Note: the PDK is modified. The flow below ran on ASAP7 with modified .lib files, in which the cells' delays, pin capacitances and power were randomly rescaled. The results are therefore not those of the original ASAP7. The other PDK files (.lef, .gds, wire RC) are unchanged.

<file path="config.mk">
export PLATFORM = asap7
export DESIGN_NAME = if_fetch_stage
export DESIGN_NICKNAME = d
export VERILOG_FILES = /design/src/rtl/if_fetch_stage_pkg.sv /design/src/rtl/if_fetch_stage_pc_reg.sv /design/src/rtl/if_fetch_stage.sv
export SDC_FILE = /design/constraint.sdc
export NUM_CORES = 1
export LEC_CHECK = 0
export CORE_ASPECT_RATIO = 2
export CORE_UTILIZATION = 45
export CORNER = TC
export DETAILED_ROUTE_END_ITERATION = 16
export DONT_BUFFER_PORTS = 1
export GPL_ROUTABILITY_DRIVEN = 0
export PLACE_DENSITY = 0.71
export RECOVER_POWER = 100
export SLEW_MARGIN = 5
export SYNTH_ARGS = -nofsm -noshare
export SYNTH_HDL_FRONTEND = slang
export SYNTH_SLANG_ARGS = --single-unit
export TC_NLDM_LIB_FILES = /design/modified/asap7sc7p5t_AO_RVT_TT_nldm_211120.lib /design/modified/asap7sc7p5t_INVBUF_RVT_TT_nldm_220122.lib /design/modified/asap7sc7p5t_OA_RVT_TT_nldm_211120.lib /design/modified/asap7sc7p5t_SIMPLE_RVT_TT_nldm_211120.lib /design/modified/asap7sc7p5t_SEQ_RVT_TT_nldm_220123.lib
</file>
<file path="constraint.sdc">
# times in ps, capacitances in fF
create_clock -name clk -period 1037 [get_ports clk]
set_clock_uncertainty 20 [all_clocks]
set_input_delay 155.55 -clock clk [delete_from_list [all_inputs] [get_ports clk]]
set_output_delay 155.55 -clock clk [all_outputs]
set_load 2 [all_outputs]
</file>
<file path="src/rtl/if_fetch_stage_pkg.sv">
// ============================================================================
// Module   : if_fetch_stage_pkg
// Purpose  : Shared fetch-stage types and default parameter values.
// Revision : 1.0
// ============================================================================
`default_nettype none

package if_fetch_stage_pkg;

    localparam int unsigned PC_W_DEF     = 32;
    localparam int unsigned INSTR_W_DEF  = 32;
    localparam logic [31:0] RESET_PC_DEF = 32'h0000_0000;
    localparam int unsigned PC_STEP_DEF  = 4;

    typedef enum logic [1:0] {
        ST_FETCH   = 2'd0,
        ST_HOLD    = 2'd1,
        ST_DISCARD = 2'd2
    } fetch_state_e;

endpackage

`default_nettype wire

</file>
<file path="src/rtl/if_fetch_stage_pc_reg.sv">
// ============================================================================
// Module   : if_fetch_stage_pc_reg
// Purpose  : Program counter with reset value, sequential step and target load.
// Revision : 1.0
// ============================================================================
`default_nettype none

module if_fetch_stage_pc_reg
    import if_fetch_stage_pkg::*;
#(
    parameter int unsigned          PC_W     = PC_W_DEF,
    parameter logic [PC_W-1:0]      RESET_PC = PC_W'(RESET_PC_DEF),
    parameter int unsigned          PC_STEP  = PC_STEP_DEF
) (
    input  logic            clk,
    input  logic            rst,
    input  logic            i_inc,
    input  logic            i_load,
    input  logic [PC_W-1:0] i_load_pc,
    output logic [PC_W-1:0] o_pc
);

    logic [PC_W-1:0] r_pc;

    // Load wins over increment; the step wraps modulo 2^PC_W.
    always_ff @(posedge clk or posedge rst) begin
        if (rst) begin
            r_pc <= RESET_PC;
        end else if (i_load) begin
            r_pc <= i_load_pc;
        end else if (i_inc) begin
            r_pc <= r_pc + PC_W'(PC_STEP);
        end
    end

    assign o_pc = r_pc;

endmodule

`default_nettype wire

</file>
<file path="src/rtl/if_fetch_stage.sv">
// ============================================================================
// Module   : if_fetch_stage
// Purpose  : Instruction fetch with single-outstanding imem requests feeding IF/ID.
// Revision : 1.0
// ============================================================================
`default_nettype none

module if_fetch_stage
    import if_fetch_stage_pkg::*;
#(
    parameter int unsigned          PC_W     = PC_W_DEF,
    parameter int unsigned          INSTR_W  = INSTR_W_DEF,
    parameter logic [PC_W-1:0]      RESET_PC = PC_W'(RESET_PC_DEF),
    parameter int unsigned          PC_STEP  = PC_STEP_DEF
) (
    input  logic               clk,
    input  logic               rst,
    output logic               imem_req,
    output logic [PC_W-1:0]    imem_addr,
    input  logic               imem_ack,
    input  logic [INSTR_W-1:0] imem_rdata,
    input  logic               id_stall,
    input  logic               redirect,
    input  logic [PC_W-1:0]    redirect_pc,
    output logic               if_valid,
    output logic [PC_W-1:0]    if_pc,
    output logic [INSTR_W-1:0] if_instr
);

    fetch_state_e       r_state;
    fetch_state_e       w_state_nxt;
    logic [PC_W-1:0]    r_tgt;
    logic               r_if_valid;
    logic [PC_W-1:0]    r_if_pc;
    logic [INSTR_W-1:0] r_if_instr;

    logic               w_req;
    logic               w_capture;
    logic               w_pc_inc;
    logic               w_pc_load;
    logic [PC_W-1:0]    w_load_pc;
    logic               w_tgt_load;
    logic               w_valid_nxt;
    logic [PC_W-1:0]    w_pc;

    if_fetch_stage_pc_reg #(
        .PC_W     (PC_W),
        .RESET_PC (RESET_PC),
        .PC_STEP  (PC_STEP)
    ) u_pc_reg (
        .clk       (clk),
        .rst       (rst),
        .i_inc     (w_pc_inc),
        .i_load    (w_pc_load),
        .i_load_pc (w_load_pc),
        .o_pc      (w_pc)
    );

    always_ff @(posedge clk or posedge rst) begin
        if (rst) begin
            r_state <= ST_FETCH;
        end else begin
            r_state <= w_state_nxt;
        end
    end

    // While discarding, the PC keeps the abandoned address on imem_addr and the
    // redirect target waits in r_tgt until the stale response arrives.
    always_comb begin
        w_state_nxt = r_state;
        w_req       = 1'b0;
        w_capture   = 1'b0;
        w_pc_inc    = 1'b0;
        w_pc_load   = 1'b0;
        w_load_pc   = redirect_pc;
        w_tgt_load  = 1'b0;
        w_valid_nxt = r_if_valid & id_stall;
        case (r_state)
            ST_FETCH: begin
                w_req = !(id_stall && r_if_valid);
                if (redirect) begin
                    w_valid_nxt = 1'b0;
                    if (w_req && !imem_ack) begin
                        w_state_nxt = ST_DISCARD;
                        w_tgt_load  = 1'b1;
                    end else begin
                        w_pc_load = 1'b1;
                    end
                end else if (w_req && imem_ack) begin
                    w_capture   = 1'b1;
                    w_pc_inc    = 1'b1;
                    w_valid_nxt = 1'b1;
                end else if (!w_req) begin
                    w_state_nxt = ST_HOLD;
                end
            end
            ST_HOLD: begin
                if (redirect) begin
                    w_valid_nxt = 1'b0;
                    w_pc_load   = 1'b1;
                    w_state_nxt = ST_FETCH;
                end else if (!id_stall) begin
                    w_state_nxt = ST_FETCH;
                end
            end
            ST_DISCARD: begin
                w_req       = 1'b1;
                w_valid_nxt = 1'b0;
                w_tgt_load  = redirect;
                if (imem_ack) begin
                    w_pc_load   = 1'b1;
                    w_load_pc   = redirect ? redirect_pc : r_tgt;
                    w_state_nxt = ST_FETCH;
                end
            end
            default: begin
                w_state_nxt = ST_FETCH;
            end
        endcase
    end

    always_ff @(posedge clk or posedge rst) begin
        if (rst) begin
            r_tgt      <= RESET_PC;
            r_if_valid <= 1'b0;
            r_if_pc    <= '0;
            r_if_instr <= '0;
        end else begin
            r_if_valid <= w_valid_nxt;
            if (w_tgt_load) begin
                r_tgt <= redirect_pc;
            end
            if (w_capture) begin
                r_if_pc    <= w_pc;
                r_if_instr <= imem_rdata;
            end
        end
    end

    assign imem_req  = w_req;
    assign imem_addr = w_pc;
    assign if_valid  = r_if_valid;
    assign if_pc     = r_if_pc;
    assign if_instr  = r_if_instr;

endmodule

`default_nettype wire

</file>
<file path="asap7_excerpts/config.mk">
# From asap7/config.mk (excerpt)
# The design's config.mk overrides what is set with ?=.
export DONT_USE_CELLS          = *x1p*_ASAP7* *xp*_ASAP7*
export DONT_USE_CELLS          += SDF* ICG*
export PLACE_DENSITY ?= 0.60
export MIN_ROUTING_LAYER       ?= M2
export MIN_CLK_ROUTING_LAYER   ?= M4
export MAX_ROUTING_LAYER       ?= M7
</file>
<file path="asap7_excerpts/tech.lef">
# From asap7/lef/asap7_tech_1x_201209.lef (excerpt)
LAYER M1
  TYPE ROUTING ;
  DIRECTION VERTICAL ;
  PITCH 0.036 ;
  WIDTH 0.018 ;
END M1
LAYER M2
  TYPE ROUTING ;
  DIRECTION HORIZONTAL ;
  WIDTH 0.018 ;
  PITCH 0.045 0.036 ;
END M2
LAYER M3
  TYPE ROUTING ;
  DIRECTION VERTICAL ;
  PITCH 0.036 ;
  WIDTH 0.018 ;
END M3
LAYER M4
  TYPE ROUTING ;
  DIRECTION HORIZONTAL ;
  PITCH 0.048 ;
  WIDTH 0.024 ;
END M4
LAYER M5
  TYPE ROUTING ;
  DIRECTION VERTICAL ;
  PITCH 0.048 ;
  WIDTH 0.024 ;
END M5
LAYER M6
  TYPE ROUTING ;
  DIRECTION HORIZONTAL ;
  PITCH 0.064 ;
  WIDTH 0.032 ;
END M6
LAYER M7
  TYPE ROUTING ;
  DIRECTION VERTICAL ;
  PITCH 0.064 ;
  WIDTH 0.032 ;
  TYPE ROUTING ;
  DIRECTION VERTICAL ;
END M7
# From asap7/lef/asap7sc7p5t_28_R_1x_220121a.lef (excerpt)
SITE asap7sc7p5t
  CLASS CORE ;
  SIZE 0.054 BY 0.270 ;
END asap7sc7p5t
</file>
<file path="asap7_excerpts/setRC.tcl">
# From asap7/setRC.tcl (excerpt)
# kohm/um and fF/um, for estimates until the routed wires are extracted.
set_layer_rc -layer M2 -resistance 4.62311E-02 -capacitance 1.84542E-01
set_layer_rc -layer M3 -resistance 3.63251E-02 -capacitance 1.53955E-01
set_layer_rc -layer M4 -resistance 2.03083E-02 -capacitance 1.89434E-01
set_layer_rc -layer M5 -resistance 1.93005E-02 -capacitance 1.71593E-01
set_layer_rc -layer M6 -resistance 1.18619E-02 -capacitance 1.76146E-01
set_layer_rc -layer M7 -resistance 1.25311E-02 -capacitance 1.47030E-01
set_wire_rc -signal -resistance 3.23151E-02 -capacitance 1.73323E-01
set_wire_rc -clock -resistance 5.13971E-02 -capacitance 1.44549E-01
</file>
<file path="asap7_excerpts/modified/cells.lib">
/* modified .lib: these are not the original PDK's values */
/* An excerpt, not the whole library; the values are the modified ones that the flow read. Cells:
   for some kinds of gate, the type with the most instances after synthesis (run 1). It also covers
   part of the worst setup path after synthesis (run 1). Delay tables are given for some arcs of
   that path, cut to the rows and columns near its slews and loads. Further tables are examples,
   with their first few index points only. Units and nominal conditions, the same in each file, are
   given once. Other cells, attributes and tables are omitted. */
/* /design/modified/asap7sc7p5t_AO_RVT_TT_nldm_211120.lib (modified) */
library (asap7sc7p5t_AO_RVT_TT_nldm_211120) {
  delay_model : table_lookup;
  capacitive_load_unit (1,ff);
  leakage_power_unit : "1pW";
  time_unit : "1ps";
  voltage_unit : "1V";
  nom_voltage : 0.7;
  lu_table_template (delay_template_7x7_x1) {
    variable_1 : input_net_transition;
    variable_2 : total_output_net_capacitance;
  }
  cell (AO21x1_ASAP7_75t_R) {
    area : 0.08748;
    leakage_power () {
      value : 53.3865;
    }
    pin (Y) {
      direction : output;
      function : "(A1 * A2) + (B)";
      max_capacitance : 46.08;
      timing () {
        related_pin : "A1";
        timing_sense : positive_unate;
        timing_type : combinational;
        cell_rise (delay_template_7x7_x1) {
          index_1 ("5, 10");
          index_2 ("0.72, 1.44, 2.88");
          values ( \
            "11.4434, 13.6894, 17.7707", \
            "12.2038, 14.4487, 18.5263" \
          );
        }
      }
    }
    pin (A1) {
      direction : input;
      capacitance : 0.567145;
      rise_capacitance : 0.567145;
      fall_capacitance : 0.558429;
    }
    pin (A2) {
      direction : input;
      capacitance : 0.58142;
      rise_capacitance : 0.58142;
      fall_capacitance : 0.581002;
    }
    pin (B) {
      direction : input;
      capacitance : 0.582152;
      rise_capacitance : 0.5758;
      fall_capacitance : 0.582152;
    }
  }
}
/* /design/modified/asap7sc7p5t_INVBUF_RVT_TT_nldm_220122.lib (modified) */
library (asap7sc7p5t_INVBUF_RVT_TT_nldm_211120) {
  lu_table_template (delay_template_7x7_x1) {
    variable_1 : input_net_transition;
    variable_2 : total_output_net_capacitance;
  }
  cell (BUFx2_ASAP7_75t_R) {
    area : 0.0729;
    leakage_power () {
      value : 53.2061;
    }
    pin (Y) {
      direction : output;
      function : "A";
      max_capacitance : 92.16;
      timing () {
        related_pin : "A";
        timing_sense : positive_unate;
        timing_type : combinational;
        cell_rise (delay_template_7x7_x1) {
          index_1 ("5, 10");
          index_2 ("1.44, 2.88");
          values ( \
            "13.3685, 15.9859", \
            "14.7718, 17.3342" \
          );
        }
      }
    }
    pin (A) {
      direction : input;
      capacitance : 0.683877;
      rise_capacitance : 0.683877;
      fall_capacitance : 0.683814;
    }
  }
  cell (INVx1_ASAP7_75t_R) {
    area : 0.04374;
    leakage_power () {
      value : 19.9519;
    }
    pin (Y) {
      direction : output;
      function : "!A";
      max_capacitance : 46.08;
      timing () {
        related_pin : "A";
        timing_sense : negative_unate;
        timing_type : combinational;
        cell_rise (delay_template_7x7_x1) {
          index_1 ("5, 10, 20");
          index_2 ("0.72, 1.44, 2.88");
          values ( \
            "6.07829, 8.6603, 13.7064", \
            "7.65544, 10.222, 15.2354", \
            "10.202, 13.4364, 18.6248" \
          );
        }
      }
    }
    pin (A) {
      direction : input;
      capacitance : 0.694319;
      rise_capacitance : 0.694319;
      fall_capacitance : 0.694005;
    }
  }
}
/* /design/modified/asap7sc7p5t_OA_RVT_TT_nldm_211120.lib (modified) */
library (asap7sc7p5t_OA_RVT_TT_nldm_211120) {
  lu_table_template (delay_template_7x7_x1) {
    variable_1 : input_net_transition;
    variable_2 : total_output_net_capacitance;
  }
  power_lut_template (power_template_7x7_x1) {
    variable_1 : input_transition_time;
    variable_2 : total_output_net_capacitance;
  }
  cell (OA21x2_ASAP7_75t_R) {
    area : 0.10206;
    leakage_power () {
      value : 80.0199;
    }
    pin (Y) {
      direction : output;
      function : "(A1 * B) + (A2 * B)";
      max_capacitance : 92.16;
      timing () {
        related_pin : "A2";
        timing_sense : positive_unate;
        timing_type : combinational;
        cell_rise (delay_template_7x7_x1) {
          index_1 ("20, 40, 80");
          index_2 ("1.44, 2.88");
          values ( \
            "25.0815, 28.7889", \
            "30.4579, 34.2161", \
            "37.5219, 41.3087" \
          );
        }
      }
      internal_power () {
        related_pin : "B";
        when : "(!A1 * A2)";
        rise_power (power_template_7x7_x1) {
          index_1 ("5, 10, 20");
          index_2 ("1.44, 2.88, 5.76");
          values ( \
            "0.293491, 0.307673, 0.322063", \
            "0.287234, 0.300989, 0.315746", \
            "0.280163, 0.286531, 0.302559" \
          );
        }
      }
    }
    pin (A1) {
      direction : input;
      capacitance : 0.704449;
      rise_capacitance : 0.694874;
      fall_capacitance : 0.704449;
    }
    pin (A2) {
      direction : input;
      capacitance : 0.742812;
      rise_capacitance : 0.741583;
      fall_capacitance : 0.742812;
    }
    pin (B) {
      direction : input;
      capacitance : 0.727271;
      rise_capacitance : 0.727271;
      fall_capacitance : 0.717691;
    }
  }
}
/* /design/modified/asap7sc7p5t_SIMPLE_RVT_TT_nldm_211120.lib (modified) */
library (asap7sc7p5t_SIMPLE_RVT_TT_nldm_211120) {
  lu_table_template (delay_template_7x7_x1) {
    variable_1 : input_net_transition;
    variable_2 : total_output_net_capacitance;
  }
  power_lut_template (power_template_7x7_x1) {
    variable_1 : input_transition_time;
    variable_2 : total_output_net_capacitance;
  }
  cell (AND3x1_ASAP7_75t_R) {
    area : 0.08748;
    leakage_power () {
      value : 70.532;
    }
    pin (Y) {
      direction : output;
      function : "(A * B * C)";
      max_capacitance : 46.08;
      timing () {
        related_pin : "A";
        timing_sense : positive_unate;
        timing_type : combinational;
        cell_rise (delay_template_7x7_x1) {
          index_1 ("5, 10");
          index_2 ("0.72, 1.44, 2.88");
          values ( \
            "15.3322, 17.9799, 22.5079", \
            "16.2393, 18.9201, 23.3961" \
          );
        }
      }
    }
    pin (A) {
      direction : input;
      capacitance : 0.536677;
      rise_capacitance : 0.536083;
      fall_capacitance : 0.536677;
    }
    pin (B) {
      direction : input;
      capacitance : 0.503244;
      rise_capacitance : 0.503244;
      fall_capacitance : 0.492402;
    }
    pin (C) {
      direction : input;
      capacitance : 0.502584;
      rise_capacitance : 0.502584;
      fall_capacitance : 0.490742;
    }
  }
  cell (NAND2x1_ASAP7_75t_R) {
    area : 0.08748;
    leakage_power () {
      value : 52.9166;
    }
    pin (Y) {
      direction : output;
      function : "(!A) + (!B)";
      max_capacitance : 46.08;
      timing () {
        related_pin : "B";
        timing_sense : negative_unate;
        timing_type : combinational;
        cell_rise (delay_template_7x7_x1) {
          index_1 ("5, 10");
          index_2 ("2.88, 5.76, 11.52");
          values ( \
            "13.0081, 21.6187, 38.6984", \
            "14.2817, 22.9442, 40.0438" \
          );
        }
      }
    }
    pin (A) {
      direction : input;
      capacitance : 1.18822;
      rise_capacitance : 1.18822;
      fall_capacitance : 1.14477;
    }
    pin (B) {
      direction : input;
      capacitance : 1.1884;
      rise_capacitance : 1.18661;
      fall_capacitance : 1.1884;
    }
  }
  cell (NOR2x1_ASAP7_75t_R) {
    area : 0.08748;
    leakage_power () {
      value : 39.3901;
    }
    pin (Y) {
      direction : output;
      function : "(!A * !B)";
      max_capacitance : 46.08;
      timing () {
        related_pin : "A";
        timing_sense : negative_unate;
        timing_type : combinational;
        cell_rise (delay_template_7x7_x1) {
          index_1 ("5, 10");
          index_2 ("0.72, 1.44");
          values ( \
            "5.22283, 6.80169", \
            "6.06898, 7.66029" \
          );
        }
      }
    }
    pin (A) {
      direction : input;
      capacitance : 1.0314;
      rise_capacitance : 0.992655;
      fall_capacitance : 1.0314;
    }
    pin (B) {
      direction : input;
      capacitance : 1.0477;
      rise_capacitance : 1.0477;
      fall_capacitance : 1.04515;
    }
  }
  cell (OR3x1_ASAP7_75t_R) {
    area : 0.08748;
    leakage_power () {
      value : 58.284;
    }
    pin (Y) {
      direction : output;
      function : "(A) + (B) + (C)";
      max_capacitance : 46.08;
      timing () {
        related_pin : "A";
        timing_sense : positive_unate;
        timing_type : combinational;
        cell_rise (delay_template_7x7_x1) {
          index_1 ("5, 10, 20");
          index_2 ("0.72, 1.44, 2.88");
          values ( \
            "11.1759, 13.7466, 18.6318", \
            "12.5835, 15.1493, 20.0422", \
            "14.9985, 17.5705, 22.4688" \
          );
        }
      }
      internal_power () {
        related_pin : "C";
        rise_power (power_template_7x7_x1) {
          index_1 ("5, 10");
          index_2 ("0.72, 1.44, 2.88");
          values ( \
            "0.112054, 0.116742, 0.120787", \
            "0.107923, 0.112524, 0.117303" \
          );
        }
      }
    }
    pin (A) {
      direction : input;
      capacitance : 0.603339;
      rise_capacitance : 0.603339;
      fall_capacitance : 0.6012;
    }
    pin (B) {
      direction : input;
      capacitance : 0.564123;
      rise_capacitance : 0.552578;
      fall_capacitance : 0.564123;
    }
    pin (C) {
      direction : input;
      capacitance : 0.564415;
      rise_capacitance : 0.551792;
      fall_capacitance : 0.564415;
    }
  }
  cell (TIEHIx1_ASAP7_75t_R) {
    area : 0.04374;
    leakage_power () {
      value : 0.455953;
    }
    pin (H) {
      direction : output;
      function : "1";
    }
  }
  cell (XNOR2x2_ASAP7_75t_R) {
    area : 0.16038;
    leakage_power () {
      value : 196.326;
    }
    pin (Y) {
      direction : output;
      function : "(A * B) + (!A * !B)";
      max_capacitance : 92.16;
      timing () {
        related_pin : "A";
        timing_sense : positive_unate;
        timing_type : combinational;
        when : "B";
        cell_rise (delay_template_7x7_x1) {
          index_1 ("5, 10, 20");
          index_2 ("1.44, 2.88");
          values ( \
            "13.4065, 15.669", \
            "14.1133, 16.3756", \
            "15.4897, 17.7444" \
          );
        }
      }
    }
    pin (A) {
      direction : input;
      capacitance : 0.953202;
      rise_capacitance : 0.949025;
      fall_capacitance : 0.953202;
    }
    pin (B) {
      direction : input;
      capacitance : 0.921541;
      rise_capacitance : 0.921541;
      fall_capacitance : 0.819055;
    }
  }
}
/* /design/modified/asap7sc7p5t_SEQ_RVT_TT_nldm_220123.lib (modified) */
library (asap7sc7p5t_SEQ_RVT_TT_nldm_220123) {
  lu_table_template (delay_template_7x7) {
    variable_1 : input_net_transition;
    variable_2 : total_output_net_capacitance;
  }
  power_lut_template (passive_power_template_7x1) {
    variable_1 : input_transition_time;
  }
  cell (DFFASRHQNx1_ASAP7_75t_R) {
    area : 0.37908;
    leakage_power () {
      value : 129.85;
    }
    pin (QN) {
      direction : output;
      function : "IQN";
      max_capacitance : 46.08;
      timing () {
        related_pin : "CLK";
        timing_sense : non_unate;
        timing_type : rising_edge;
        cell_rise (delay_template_7x7) {
          index_1 ("5, 10");
          index_2 ("0.72, 1.44");
          values ( \
            "27.1816, 29.9305", \
            "28.0957, 30.8437" \
          );
        }
      }
    }
    pin (CLK) {
      direction : input;
      capacitance : 0.509189;
      rise_capacitance : 0.509189;
      fall_capacitance : 0.507206;
      internal_power () {
        when : "(!D * !RESETN * !SETN * !QN)";
        rise_power (passive_power_template_7x1) {
          index_1 ("5, 10, 20");
          values ( \
            "0.333767, 0.330135, 0.324035" \
          );
        }
      }
    }
    pin (D) {
      direction : input;
      capacitance : 0.617847;
      rise_capacitance : 0.617847;
      fall_capacitance : 0.614631;
    }
    pin (RESETN) {
      direction : input;
      capacitance : 0.813769;
      rise_capacitance : 0.813769;
      fall_capacitance : 0.811056;
    }
    pin (SETN) {
      direction : input;
      capacitance : 1.1874;
      rise_capacitance : 1.18496;
      fall_capacitance : 1.1874;
    }
    ff (IQN,IQNN) {
      clear : "!SETN";
      clocked_on : "CLK";
      next_state : "!D";
      preset : "!RESETN";
    }
  }
}
</file>
The following results are with the modified .lib, not the original.
# Cells and area after synthesis (run 1), for the excerpt's cell types
# cell n total_area_um2
set synth_cells_by_type {}
lappend synth_cells_by_type {DFFASRHQNx1 131 49.659}
lappend synth_cells_by_type {INVx1 104 4.549}
lappend synth_cells_by_type {OA21x2 101 10.308}
lappend synth_cells_by_type {OR3x1 79 6.911}
lappend synth_cells_by_type {NAND2x1 69 6.036}
lappend synth_cells_by_type {BUFx2 44 3.208}
lappend synth_cells_by_type {AO21x1 26 2.274}
lappend synth_cells_by_type {NOR2x1 14 1.225}
lappend synth_cells_by_type {AND3x1 13 1.137}
lappend synth_cells_by_type {XNOR2x2 5 0.802}
lappend synth_cells_by_type {TIEHIx1 1 0.044}
lappend synth_cells_by_type {{types not in the excerpt (22)} 104 13.384}
lappend synth_cells_by_type {total 691 99.538}

# Worst setup path after synthesis (run 1), arc by arc
# Ideal clock, no wire load.
dict set report synth_launch {
  kind {input to output}
  port_arrival_ps 155.6
}
# cell pins edges in_slew_ps load_cap_fF arc_delay_ps out_arrival_ps
set synth_arcs {}
lappend synth_arcs {NAND2x1 B->Y fall->rise 0.0 4.91 17.8 173.3}
lappend synth_arcs {OA21x2 A2->Y rise->rise 39.1 2.00 31.7 205.0}
dict set report synth_path_end {
  arrival_ps 205.0
  required_ps 861.5
  path_slack_ps 656.5
}

The following results are with the modified .lib, not the original.
==> run summary, run 1 <==
Outcome
• complete, but fails checks — status
• capacitance limit, slew limit — failing checks

Logic synthesis
• 49.9% — Synth top area share
• 99.5 sq um — post-synth design cell area
• 131 — Synth Register Bits
• 691 — Gate Count Post-Synth
• 49.9% — sequential area share after synthesis
• 0.144 sq um — average footprint of a synthesized cell
• DFFASRHQNx1 — most common cell in the synthesized netlist
• 1 — YS warnings
• 21.6% — complex-gate fraction of the synthesized area
• 0% — adder-cell area share of the yosys netlist
• 0.806% — fraction of synthesized cell area in xor and xnor cells
• 100% — Async S/R FF share, synth
• 19.7% — area fraction in and, or, nand and nor cells after synthesis
• 33 — number of unique standard cell types used by synthesis
• compound AO/OA/AOI/OAI gates — dominant combinational cell family by area after synthesis
• DFFASRHQNx1, INVx1, OA21x2, OR3x1, NAND2x1 — synth cell count leaders
• DFFASRHQNx1 — most common flop cell mapped by yosys
• DFFASRHQNx1 — post-synth top area cell
• DFFASRHQNx1, OA21x2, OR3x1, NAND2x1, INVx1 — cell types with the largest area share after synthesis

Worst setup path
• rst — launching instance or port of the critical path
• input pin — Critical Path Source Type
• async pin — Crit. End Element
• buffers and inverters — largest delay contributor family on the critical path
• in2async — critical setup path kind
• 87 — maximum net fanout on the critical path
• r_state[1] — Reg-to-Reg Start
• 2 — Worst Path Buf+Inv
• INVx1 -> BUFx2 — crit-path cells
• 284 ps — delay of the slowest critical-path stage
• 1094 ps — Required @ worst endpoint
• INVx1 — slowest stage cell, crit path
• 596 ps — Arr. time, crit path

Drt
• 0 — DRC violation count after routing
• 144 — drt initial violations
• 0 — antenna viol nets, final
• 1.06 mm — total length of routed M3 wires
• 7.02 — ratio of routed vias to standard cells
• 4 — number of detailed-routing iterations run before antenna repair
• 2.25 um — final routed wire length divided by cell count
• 325 um — wire length on M4
• 686 um — DRT M2 WL
• 6783 — total vias in the final route
• 2.18 mm — post-detailed-routing wire length

Floorplan
• 23.0 um — overall die height
• 45.7% — starting utilization of the core area
• 218 sq um — core footprint
• 12.5 um — Die Wd
• 167 — I/O pins
• 77 — number of rows in the core area
• 288 sq um — die footprint

STA
• 1860 MHz — maximum operating frequency
• 0 — Finish-stage setup viols
• 0 — final count of hold timing violations
• 498 ps — worst path setup slack after routing
• 52.0% — part of the cycle the worst path needs
• 11.5 ps — final hold slack
• -122% — max-slew headroom at the worst pin
• no — RSZ-0062 raised after global routing
• 0 ps — Total Negative Setup Slacks
• 88 — max-slew violation count
• 710 ps — worst slew pin tran
• 539 ps — minimum clock period

Place
• 0 — count of buffers inserted at the top-level ports
• 1.57 mm — post-detailed-placement half-perimeter wirelength
• 934 — placed insts
• 107 sq um — dpl cell area
• 626 ps — Setup Slack @ Placement

Layout
• 966 — Final Instance Count excl. Fillers
• 113 sq um — finished layout cell area
• 0 — total inserted antenna cells
• 24.0% — fraction of layout cells with a size suffix above 1
• 868 — Layout Nets
• 13.8% — synthesis-to-layout area growth
• 52.0% — final core utilization
• 1156 — fillers

Global routing
• 6086 — vias in the first global route
• 3.38 mm — wire length of the first global-routing pass
• 0 — grt ovf
• 9.36% — combined global-route utilization of all metal layers
• 88 — pin count of the biggest net entering global routing

Job
• 1 — Max-Cap Viols

Clock network
• 0 — hold bufs inserted after CTS
• 4 — CTS H-tree depth
• 72 ps — Clock Latency Late Sink
• 131 — clock tree sinks
• built — clock tree from TritonCTS
• 0 — CTS resizes
• 17 — number of buffers added by the clock tree synthesis step
• BUFx4 — library cell used as clock root buffer
• 2 — maximum number of buffers from clock root to sink
• 0 — number of setup buffers added after CTS
• 12 ps — clock slew at reported path FFs

Power and ir drop
• 674 uW — Power Total
• 33.5 nW — Lkg Pwr
• 5950 nW/um^2 — power per cell area
• 3.10 mV — worst IR drop on VDD

Min path
• if_pc[3] — start point of the worst min-delay path
• reg2reg — type of the most critical hold path

## routing by layer
metal  track usage, %  share of wire (%)  vias up
M5               3.41                4.7        0
M1                  -                  -     2418
M3               18.8                 49      468
M4               4.87                 15       90
M6                  0                  0        0
M7                  0                  0        -
M2               19.2                 31     3807
## cell families (layout without fill, tap and decap cells)
kind of cell	count (synthesis)	in the layout
buf+inv	149	140
compound gates	191	191
xor+xnor	5	5
flops	131	131
simple gates	214	214
other cells	1	131
## flip-flops by register name (all words and copies together) (netlist names)
name and count:
r_state 2, u_pc_reg.o_pc 32, r_tgt 32, if_instr 32, if_pc 32, if_valid 1
## area by class of cell
class                      count  area (sq um)  area share (%)
timing repair buffer           4         0.292           0.257
sequential                   131          49.7            43.9
inverter                     104          4.55            4.02
tie                          131          5.73            5.06
clock buffer                  23          5.15            4.54
multi-input combinational    410          41.9            37.0
tap                          154          4.49            3.97
clock inverter                 9          1.44            1.27
## layout by cell type (no fill, tap or decap), types with 2 or more instances in the layout
cell and instances:
AND2x2 8, AND3x1 13, AND4x1 2, AO211x2 3
AO21x1 26, AO221x1 2, AO31x2 4, AO32x1 2
AOI211x1 3, AOI21x1 2, AOI221x1 3, BUFx10 16
BUFx2 4, BUFx24 3, BUFx6f 2, CKINVDCx5p33 3
DFFASRHQNx1 131, INVx1 104, INVx3 3, INVx4 3
NAND2x1 69, NAND3x1 3, NOR2x1 14, NOR3x1 4
OA211x2 32, OA21x2 101, OAI21x1 9, OR2x2 4
OR3x1 79, OR4x1 11, OR5x1 6, TIEHIx1 131
XNOR2x2 5
## report_power, final
part,internal [mW],leakage [nW],switching [mW]
logic,0.0745,19.2,0.0772
registers,0.226,10.9,0.0230
clock network,0.199,3.43,0.0745
## worst paths after layout
| kind | end | slack, ps | depth (start not counted) |
|---|---|---|---|
| min in group asynchronous | if_instr[7] | 276 | 1 |
| min reg2reg | if_pc[3] | 11 | 1 |
| max | r_tgt[28] | 498 | 2 |
| max in group clk | u_pc_reg.o_pc[16] | 643 | 6 |
| max reg2reg | u_pc_reg.o_pc[16] | 672 | 6 |
| min | if_pc[3] | 11 | 1 |
Note: power is estimated with default switching activity, not from simulation.
==> run 2: changes to the inputs <==
ABC_AREA = 1   (was not set)
clock period = 550 ps   (was 1037 ps; I/O delays follow)
The following results are with the modified .lib, not the original.
==> run summary, run 2 <==
Logic synthesis
• 0.133 sq um — average footprint of a synthesized cell
• DFFASRHQNx1 — post-synth top area cell
• 29 — number of unique standard cell types used by synthesis
• 44.3% — Synth top area share
• 843 — Gate Count Post-Synth
• DFFASRHQNx1 — most common flop cell mapped by yosys
• DFFASRHQNx1, NOR2x1, AO21x1, NAND2x1, INVx1 — cell types with the largest area share after synthesis
• 131 — Synth Register Bits
• 1 — YS warnings
• 44.3% — sequential area share after synthesis
• 112 sq um — post-synth design cell area
• 100% — Async S/R FF share, synth
• NOR2x1 — most common cell in the synthesized netlist
• NOR2x1, DFFASRHQNx1, INVx1, AO21x1, NAND2x1 — synth cell count leaders

Clock network
• 2 — maximum number of buffers from clock root to sink
• built — clock tree from TritonCTS
• 4 — CTS H-tree depth
• BUFx8 — library cell used as clock root buffer
• 17 — number of buffers added by the clock tree synthesis step
• 131 — clock tree sinks
• 71 ps — Clock Latency Late Sink
• 0 — number of setup buffers added after CTS
• 11 ps — clock slew at reported path FFs

Outcome
• complete, but fails checks — status
• capacitance limit, slew limit — failing checks

Worst setup path
• 581 ps — Required @ worst endpoint
• 157 ps — worst-case register-to-register setup slack
• reg2reg — critical setup path kind
• flop — Critical Path Source Type
• flop — Crit. End Element
• 424 ps — Arr. time, crit path
• 68 — maximum net fanout on the critical path

STA
• 393 ps — minimum clock period
• 0 — Finish-stage setup viols
• 0 — final count of hold timing violations
• no — RSZ-0062 raised after global routing
• 0 ps — Total Negative Setup Slacks
• 2550 MHz — maximum operating frequency
• -50.9% — max-slew headroom at the worst pin
• 71.4% — part of the cycle the worst path needs
• 483 ps — worst slew pin tran
• 167 — max-slew violation count
• 1.24 ps — final hold slack

Floorplan
• 246 sq um — core footprint
• 167 — I/O pins
• 320 sq um — die footprint
• 82 — number of rows in the core area
• 45.5% — starting utilization of the core area
• 24.3 um — overall die height
• 13.2 um — Die Wd

Layout
• 53.9% — final core utilization
• NOR2x1, DFFASRHQNx1, TIEHIx1, INVx1, AO21x1 — most frequent cells in the layout
• 0 — total inserted antenna cells
• 1085 — Layout Nets
• 18.3% — synthesis-to-layout area growth
• NOR2x1 — most common cell after layout, fill and taps aside
• 12.0% — fraction of layout cells with a size suffix above 1
• 1311 — fillers

Global routing
• 3.72 mm — wire length of the first global-routing pass
• 18.1% — M2 Resource Use GR
• 111 — pin count of the biggest net entering global routing
• 3.65% — global routing M4 resource utilization
• M3 — Top Usage Layer GRT
• 6901 — vias in the first global route
• 9.28% — combined global-route utilization of all metal layers
• 19.5% — M3 usage
• 0 — grt ovf

Drt
• 2.47 mm — post-detailed-routing wire length
• 0 — antenna viol nets, final
• 3 — number of detailed-routing iterations run before antenna repair
• 6.23 — ratio of routed vias to standard cells
• 2.07 um — final routed wire length divided by cell count
• 222 um — wire length on M4
• 7435 — total vias in the final route
• 848 um — DRT M2 WL
• 1.26 mm — total length of routed M3 wires
• 0 — DRC violation count after routing
• 168 — drt initial violations

Power and ir drop
• 10.2 mV — worst IR drop on VDD
• 36.4 nW — Lkg Pwr
• 18000 nW/um^2 — power per cell area

Min path
• in2reg — type of the most critical hold path

Place
• 1.82 mm — post-detailed-placement half-perimeter wirelength
• 0 — count of buffers inserted at the top-level ports

Job
• 2 — Max-Cap Viols

==> run 2: cell count changes after synthesis, moves of 19 or more <==
cell / change
INVx1: +21
OR3x1: -79
NOR2x1: +220
BUFx2: -22
OA211x2: -32
OA21x2: -98
NOR3x1: +19
AOI21x1: +38
AO21x1: +90
==> run 2: final timing paths <==
kind / end / start / cells past startpoint
max: if_instr[11] / r_state[1] / 5
min in group asynchronous: if_pc[18] / rst / 1
max in group asynchronous: u_pc_reg.o_pc[14] / rst / 2
max reg2reg: if_instr[11] / r_state[1] / 5
min: r_tgt[12] / redirect_pc[12] / 1
min reg2reg: if_pc[2] / if_pc[2] / 1
==> run 2: where the power goes <==
group          switching [mW]  internal (mW)  total [mW]  leakage [nW]
Combinational           0.486          0.372       0.858          20.6
Clock                   0.160          0.622       0.782          5.49
Sequential              0.137          0.610       0.747          10.3
==> run 2: per-stage QoR <==
| stage | instances | total power, mW | worst slack, ps | cell area (sq um) |
|---|---|---|---|---|
| floorplan | 973 | 1.56 | 92.1 | 118 |
| global placement | 1106 | 1.60 | 203 | 120 |
| CTS | 1172 | 2.40 | 245 | 132 |
| global route | 1193 | 2.45 | 143 | 133 |
| finish | 1193 | 2.39 | 157 | 133 |
| detailed placement | 1106 | 1.61 | 203 | 120 |
==> run 2: cells by family (layout without fill, tap and decap cells) <==
group,Yosys count,in the layout,synth area share [%]
AO/OA/AOI/OAI,183,183,17.0
XOR/XNOR,8,8,1.14
buffers and inverters,168,224,8.00
flip-flops,131,131,44.3
other,1,131,0.0390
AND/OR/NAND/NOR,352,352,29.5
==> run 2: area by class of cell <==
cell class                      count  area (sq um)  share of cell area [%]
Clock buffer                       27          8.51                    6.42
Clock inverter                      5         0.452                   0.341
Sequential cell                   131          49.7                    37.4
Timing Repair Buffer               60          4.45                    3.35
Multi-Input combinational cell    543          53.1                    40.1
Tie cell                          131          5.73                    4.32
Tap cell                          164          4.78                    3.61
Inverter                          132          5.92                    4.46
==> run 2: per-layer routing <==
layer  up-vias  share of wire [%]
M7           -                  0
M4         107                9.0
M2        4072                 34
M6           0                  0
M5           2                5.4
M1        2832                  -
M3         422                 51
==> run 2: timing repair <==
item / CTS / global route
endpoints found under the setup margin: 0 / 0
gates resized for setup: 0 / 0
hold endpoints to repair: 34 / 21
hold buffers: 34 / 21
==> run 2: critical path, stage by stage, from the launching register on <==
cell,delay [ps]
DFFASRHQNx1,43
AND2x2,20
NAND2x1,12
NOR3x1,109
BUFx6f,49
AO21x1,28
==> run 3: changes to the inputs <==
clock period = 387 ps   (was 550 ps; I/O delays follow)
The following results are with the modified .lib, not the original.
==> run summary, run 3 (synthesis gave the netlist of run 2 again) <==
Outcome
• complete, but fails checks — status
• capacitance limit, slew limit — failing checks

Worst setup path
• simple AND/OR/NAND/NOR gates — largest delay contributor family on the critical path
• 48 ps — delay of the slowest critical-path stage
• 19 — maximum net fanout on the critical path
• 3 — Worst Path Buf+Inv
• 420 ps — Required @ worst endpoint
• flop — Crit. End Element
• reg2reg — critical setup path kind
• INVx1 -> NOR3x1 -> NOR2x1 -> INVx1 -> NOR2x1 -> INVx4 -> NAND2x1 -> AO21x1 — crit-path cells
• flop — Critical Path Source Type
• NOR2x1 — slowest stage cell, crit path
• 337 ps — Arr. time, crit path

Layout
• 1188 — Layout Nets
• NOR2x1, BUFx2, DFFASRHQNx1, TIEHIx1, INVx1 — most frequent cells in the layout
• 57.0% — final core utilization
• 19.8% — fraction of layout cells with a size suffix above 1
• NOR2x1 — most common cell after layout, fill and taps aside
• 140 sq um — finished layout cell area
• 53.1 sq um — multi-input combinational cell area
• 1267 — fillers
• 0 — total inserted antenna cells
• 25.2% — synthesis-to-layout area growth
• 49.7 sq um — flip-flop and latch area

STA
• 497 ps — worst slew pin tran
• 83.4 ps — worst path setup slack after routing
• no — RSZ-0062 raised after global routing
• 0 — Finish-stage setup viols
• 2.41 ps — final hold slack
• 0 ps — Total Negative Setup Slacks
• 59 — max-slew violation count
• 0 — final count of hold timing violations
• 78.5% — part of the cycle the worst path needs
• -55.2% — max-slew headroom at the worst pin
• 304 ps — minimum clock period
• 3290 MHz — maximum operating frequency

Drt
• 112 — drt initial violations
• 1.86 um — final routed wire length divided by cell count
• 7747 — total vias in the final route
• 5.98 — ratio of routed vias to standard cells
• 4 — number of detailed-routing iterations run before antenna repair
• 0 — DRC violation count after routing
• 2.42 mm — post-detailed-routing wire length
• 0 — antenna viol nets, final

Global routing
• 67 — pin count of the biggest net entering global routing
• 3.87 mm — wire length of the first global-routing pass
• 7655 — vias in the first global route
• 0 — grt ovf
• 9.47% — combined global-route utilization of all metal layers

Clock network
• 4 — CTS H-tree depth
• 17 — number of buffers added by the clock tree synthesis step
• 131 — clock tree sinks
• 11 ps — clock slew at reported path FFs
• 67 ps — Clock Latency Late Sink
• built — clock tree from TritonCTS
• 0 — number of setup buffers added after CTS
• BUFx8 — library cell used as clock root buffer
• 2 — maximum number of buffers from clock root to sink

Floorplan
• 45.5% — starting utilization of the core area
• 24.3 um — overall die height
• 82 — number of rows in the core area
• 246 sq um — core footprint
• 167 — I/O pins
• 13.2 um — Die Wd
• 320 sq um — die footprint

Place
• 1.80 mm — post-detailed-placement half-perimeter wirelength
• 107 ps — Setup Slack @ Placement
• 0 — count of buffers inserted at the top-level ports
• 120 sq um — dpl cell area

Power and ir drop
• 25200 nW/um^2 — power per cell area
• 39.1 nW — Lkg Pwr
• 18.0 mV — worst IR drop on VDD

Job
• 1 — Max-Cap Viols

Min path
• in2reg — type of the most critical hold path

-- run 3: changes by cell type in the layout (fill, tap and decap cells not counted), sizes merged --
cell | before | now
CKINVDC | 0 | 2
BUF | 87 | 188
-- run 3: worst paths after layout --
| path | from | to | slack (ps) | cells after the start |
|---|---|---|---|---|
| setup / recovery | r_state[0] | u_pc_reg.o_pc[9] | 83 | 8 |
| hold / removal | imem_rdata[5] | if_instr[5] | 2 | 3 |
| setup reg to reg | r_state[0] | u_pc_reg.o_pc[9] | 83 | 8 |
| hold reg to reg | if_pc[2] | if_pc[2] | 15 | 1 |
| max in group asynchronous | rst | if_valid | 85 | 2 |
| min in group asynchronous | rst | if_instr[29] | 116 | 1 |
-- run 3: cell type report --
| cell class | count | area share (%) |
|---|---|---|
| timing repair buffer | 163 | 8.68 |
| tap | 164 | 3.41 |
| multi-input combinational | 543 | 37.8 |
| tie | 131 | 4.08 |
| clock inverter | 7 | 0.748 |
| sequential | 131 | 35.4 |
| clock buffer | 25 | 5.67 |
| inverter | 132 | 4.20 |
-- run 3: worst register-to-register path, stage delays in order, from the launching register on --
cell and delay (ps):
DFFASRHQNx1 38, INVx1 27, NOR3x1 29, NOR2x1 12
INVx1 12, NOR2x1 49, INVx4 49, NAND2x1 40
AO21x1 15
-- run 3: through the flow --
step,power [mW],instances
after floorplan,2.21,973
after global placement,2.27,1108
after detailed placement,2.28,1108
after CTS,3.56,1296
after global routing,3.64,1296
final,3.54,1296
-- run 3: where the power goes --
| part | leakage [nW] | internal, mW | switching [mW] |
|---|---|---|---|
| combinational | 23.6 | 0.696 | 0.726 |
| sequential | 10.3 | 0.866 | 0.196 |
| clock | 5.23 | 0.830 | 0.228 |
| total | 39.1 | 2.39 | 1.15 |
-- run 3: what timing repair did --
| action | in CTS | in global routing |
|---|---|---|
| endpoints found under the hold margin | 99 | 0 |
| resized for setup | 0 | 0 |
| hold buffers | 156 | 0 |
-- run 3: layer usage --
layer	GRT usage, %	routed length (um)
M6	0	0
M3	21.5	1300
M2	18.2	831
M7	0	0
M4	2.97	194
M5	3.36	94
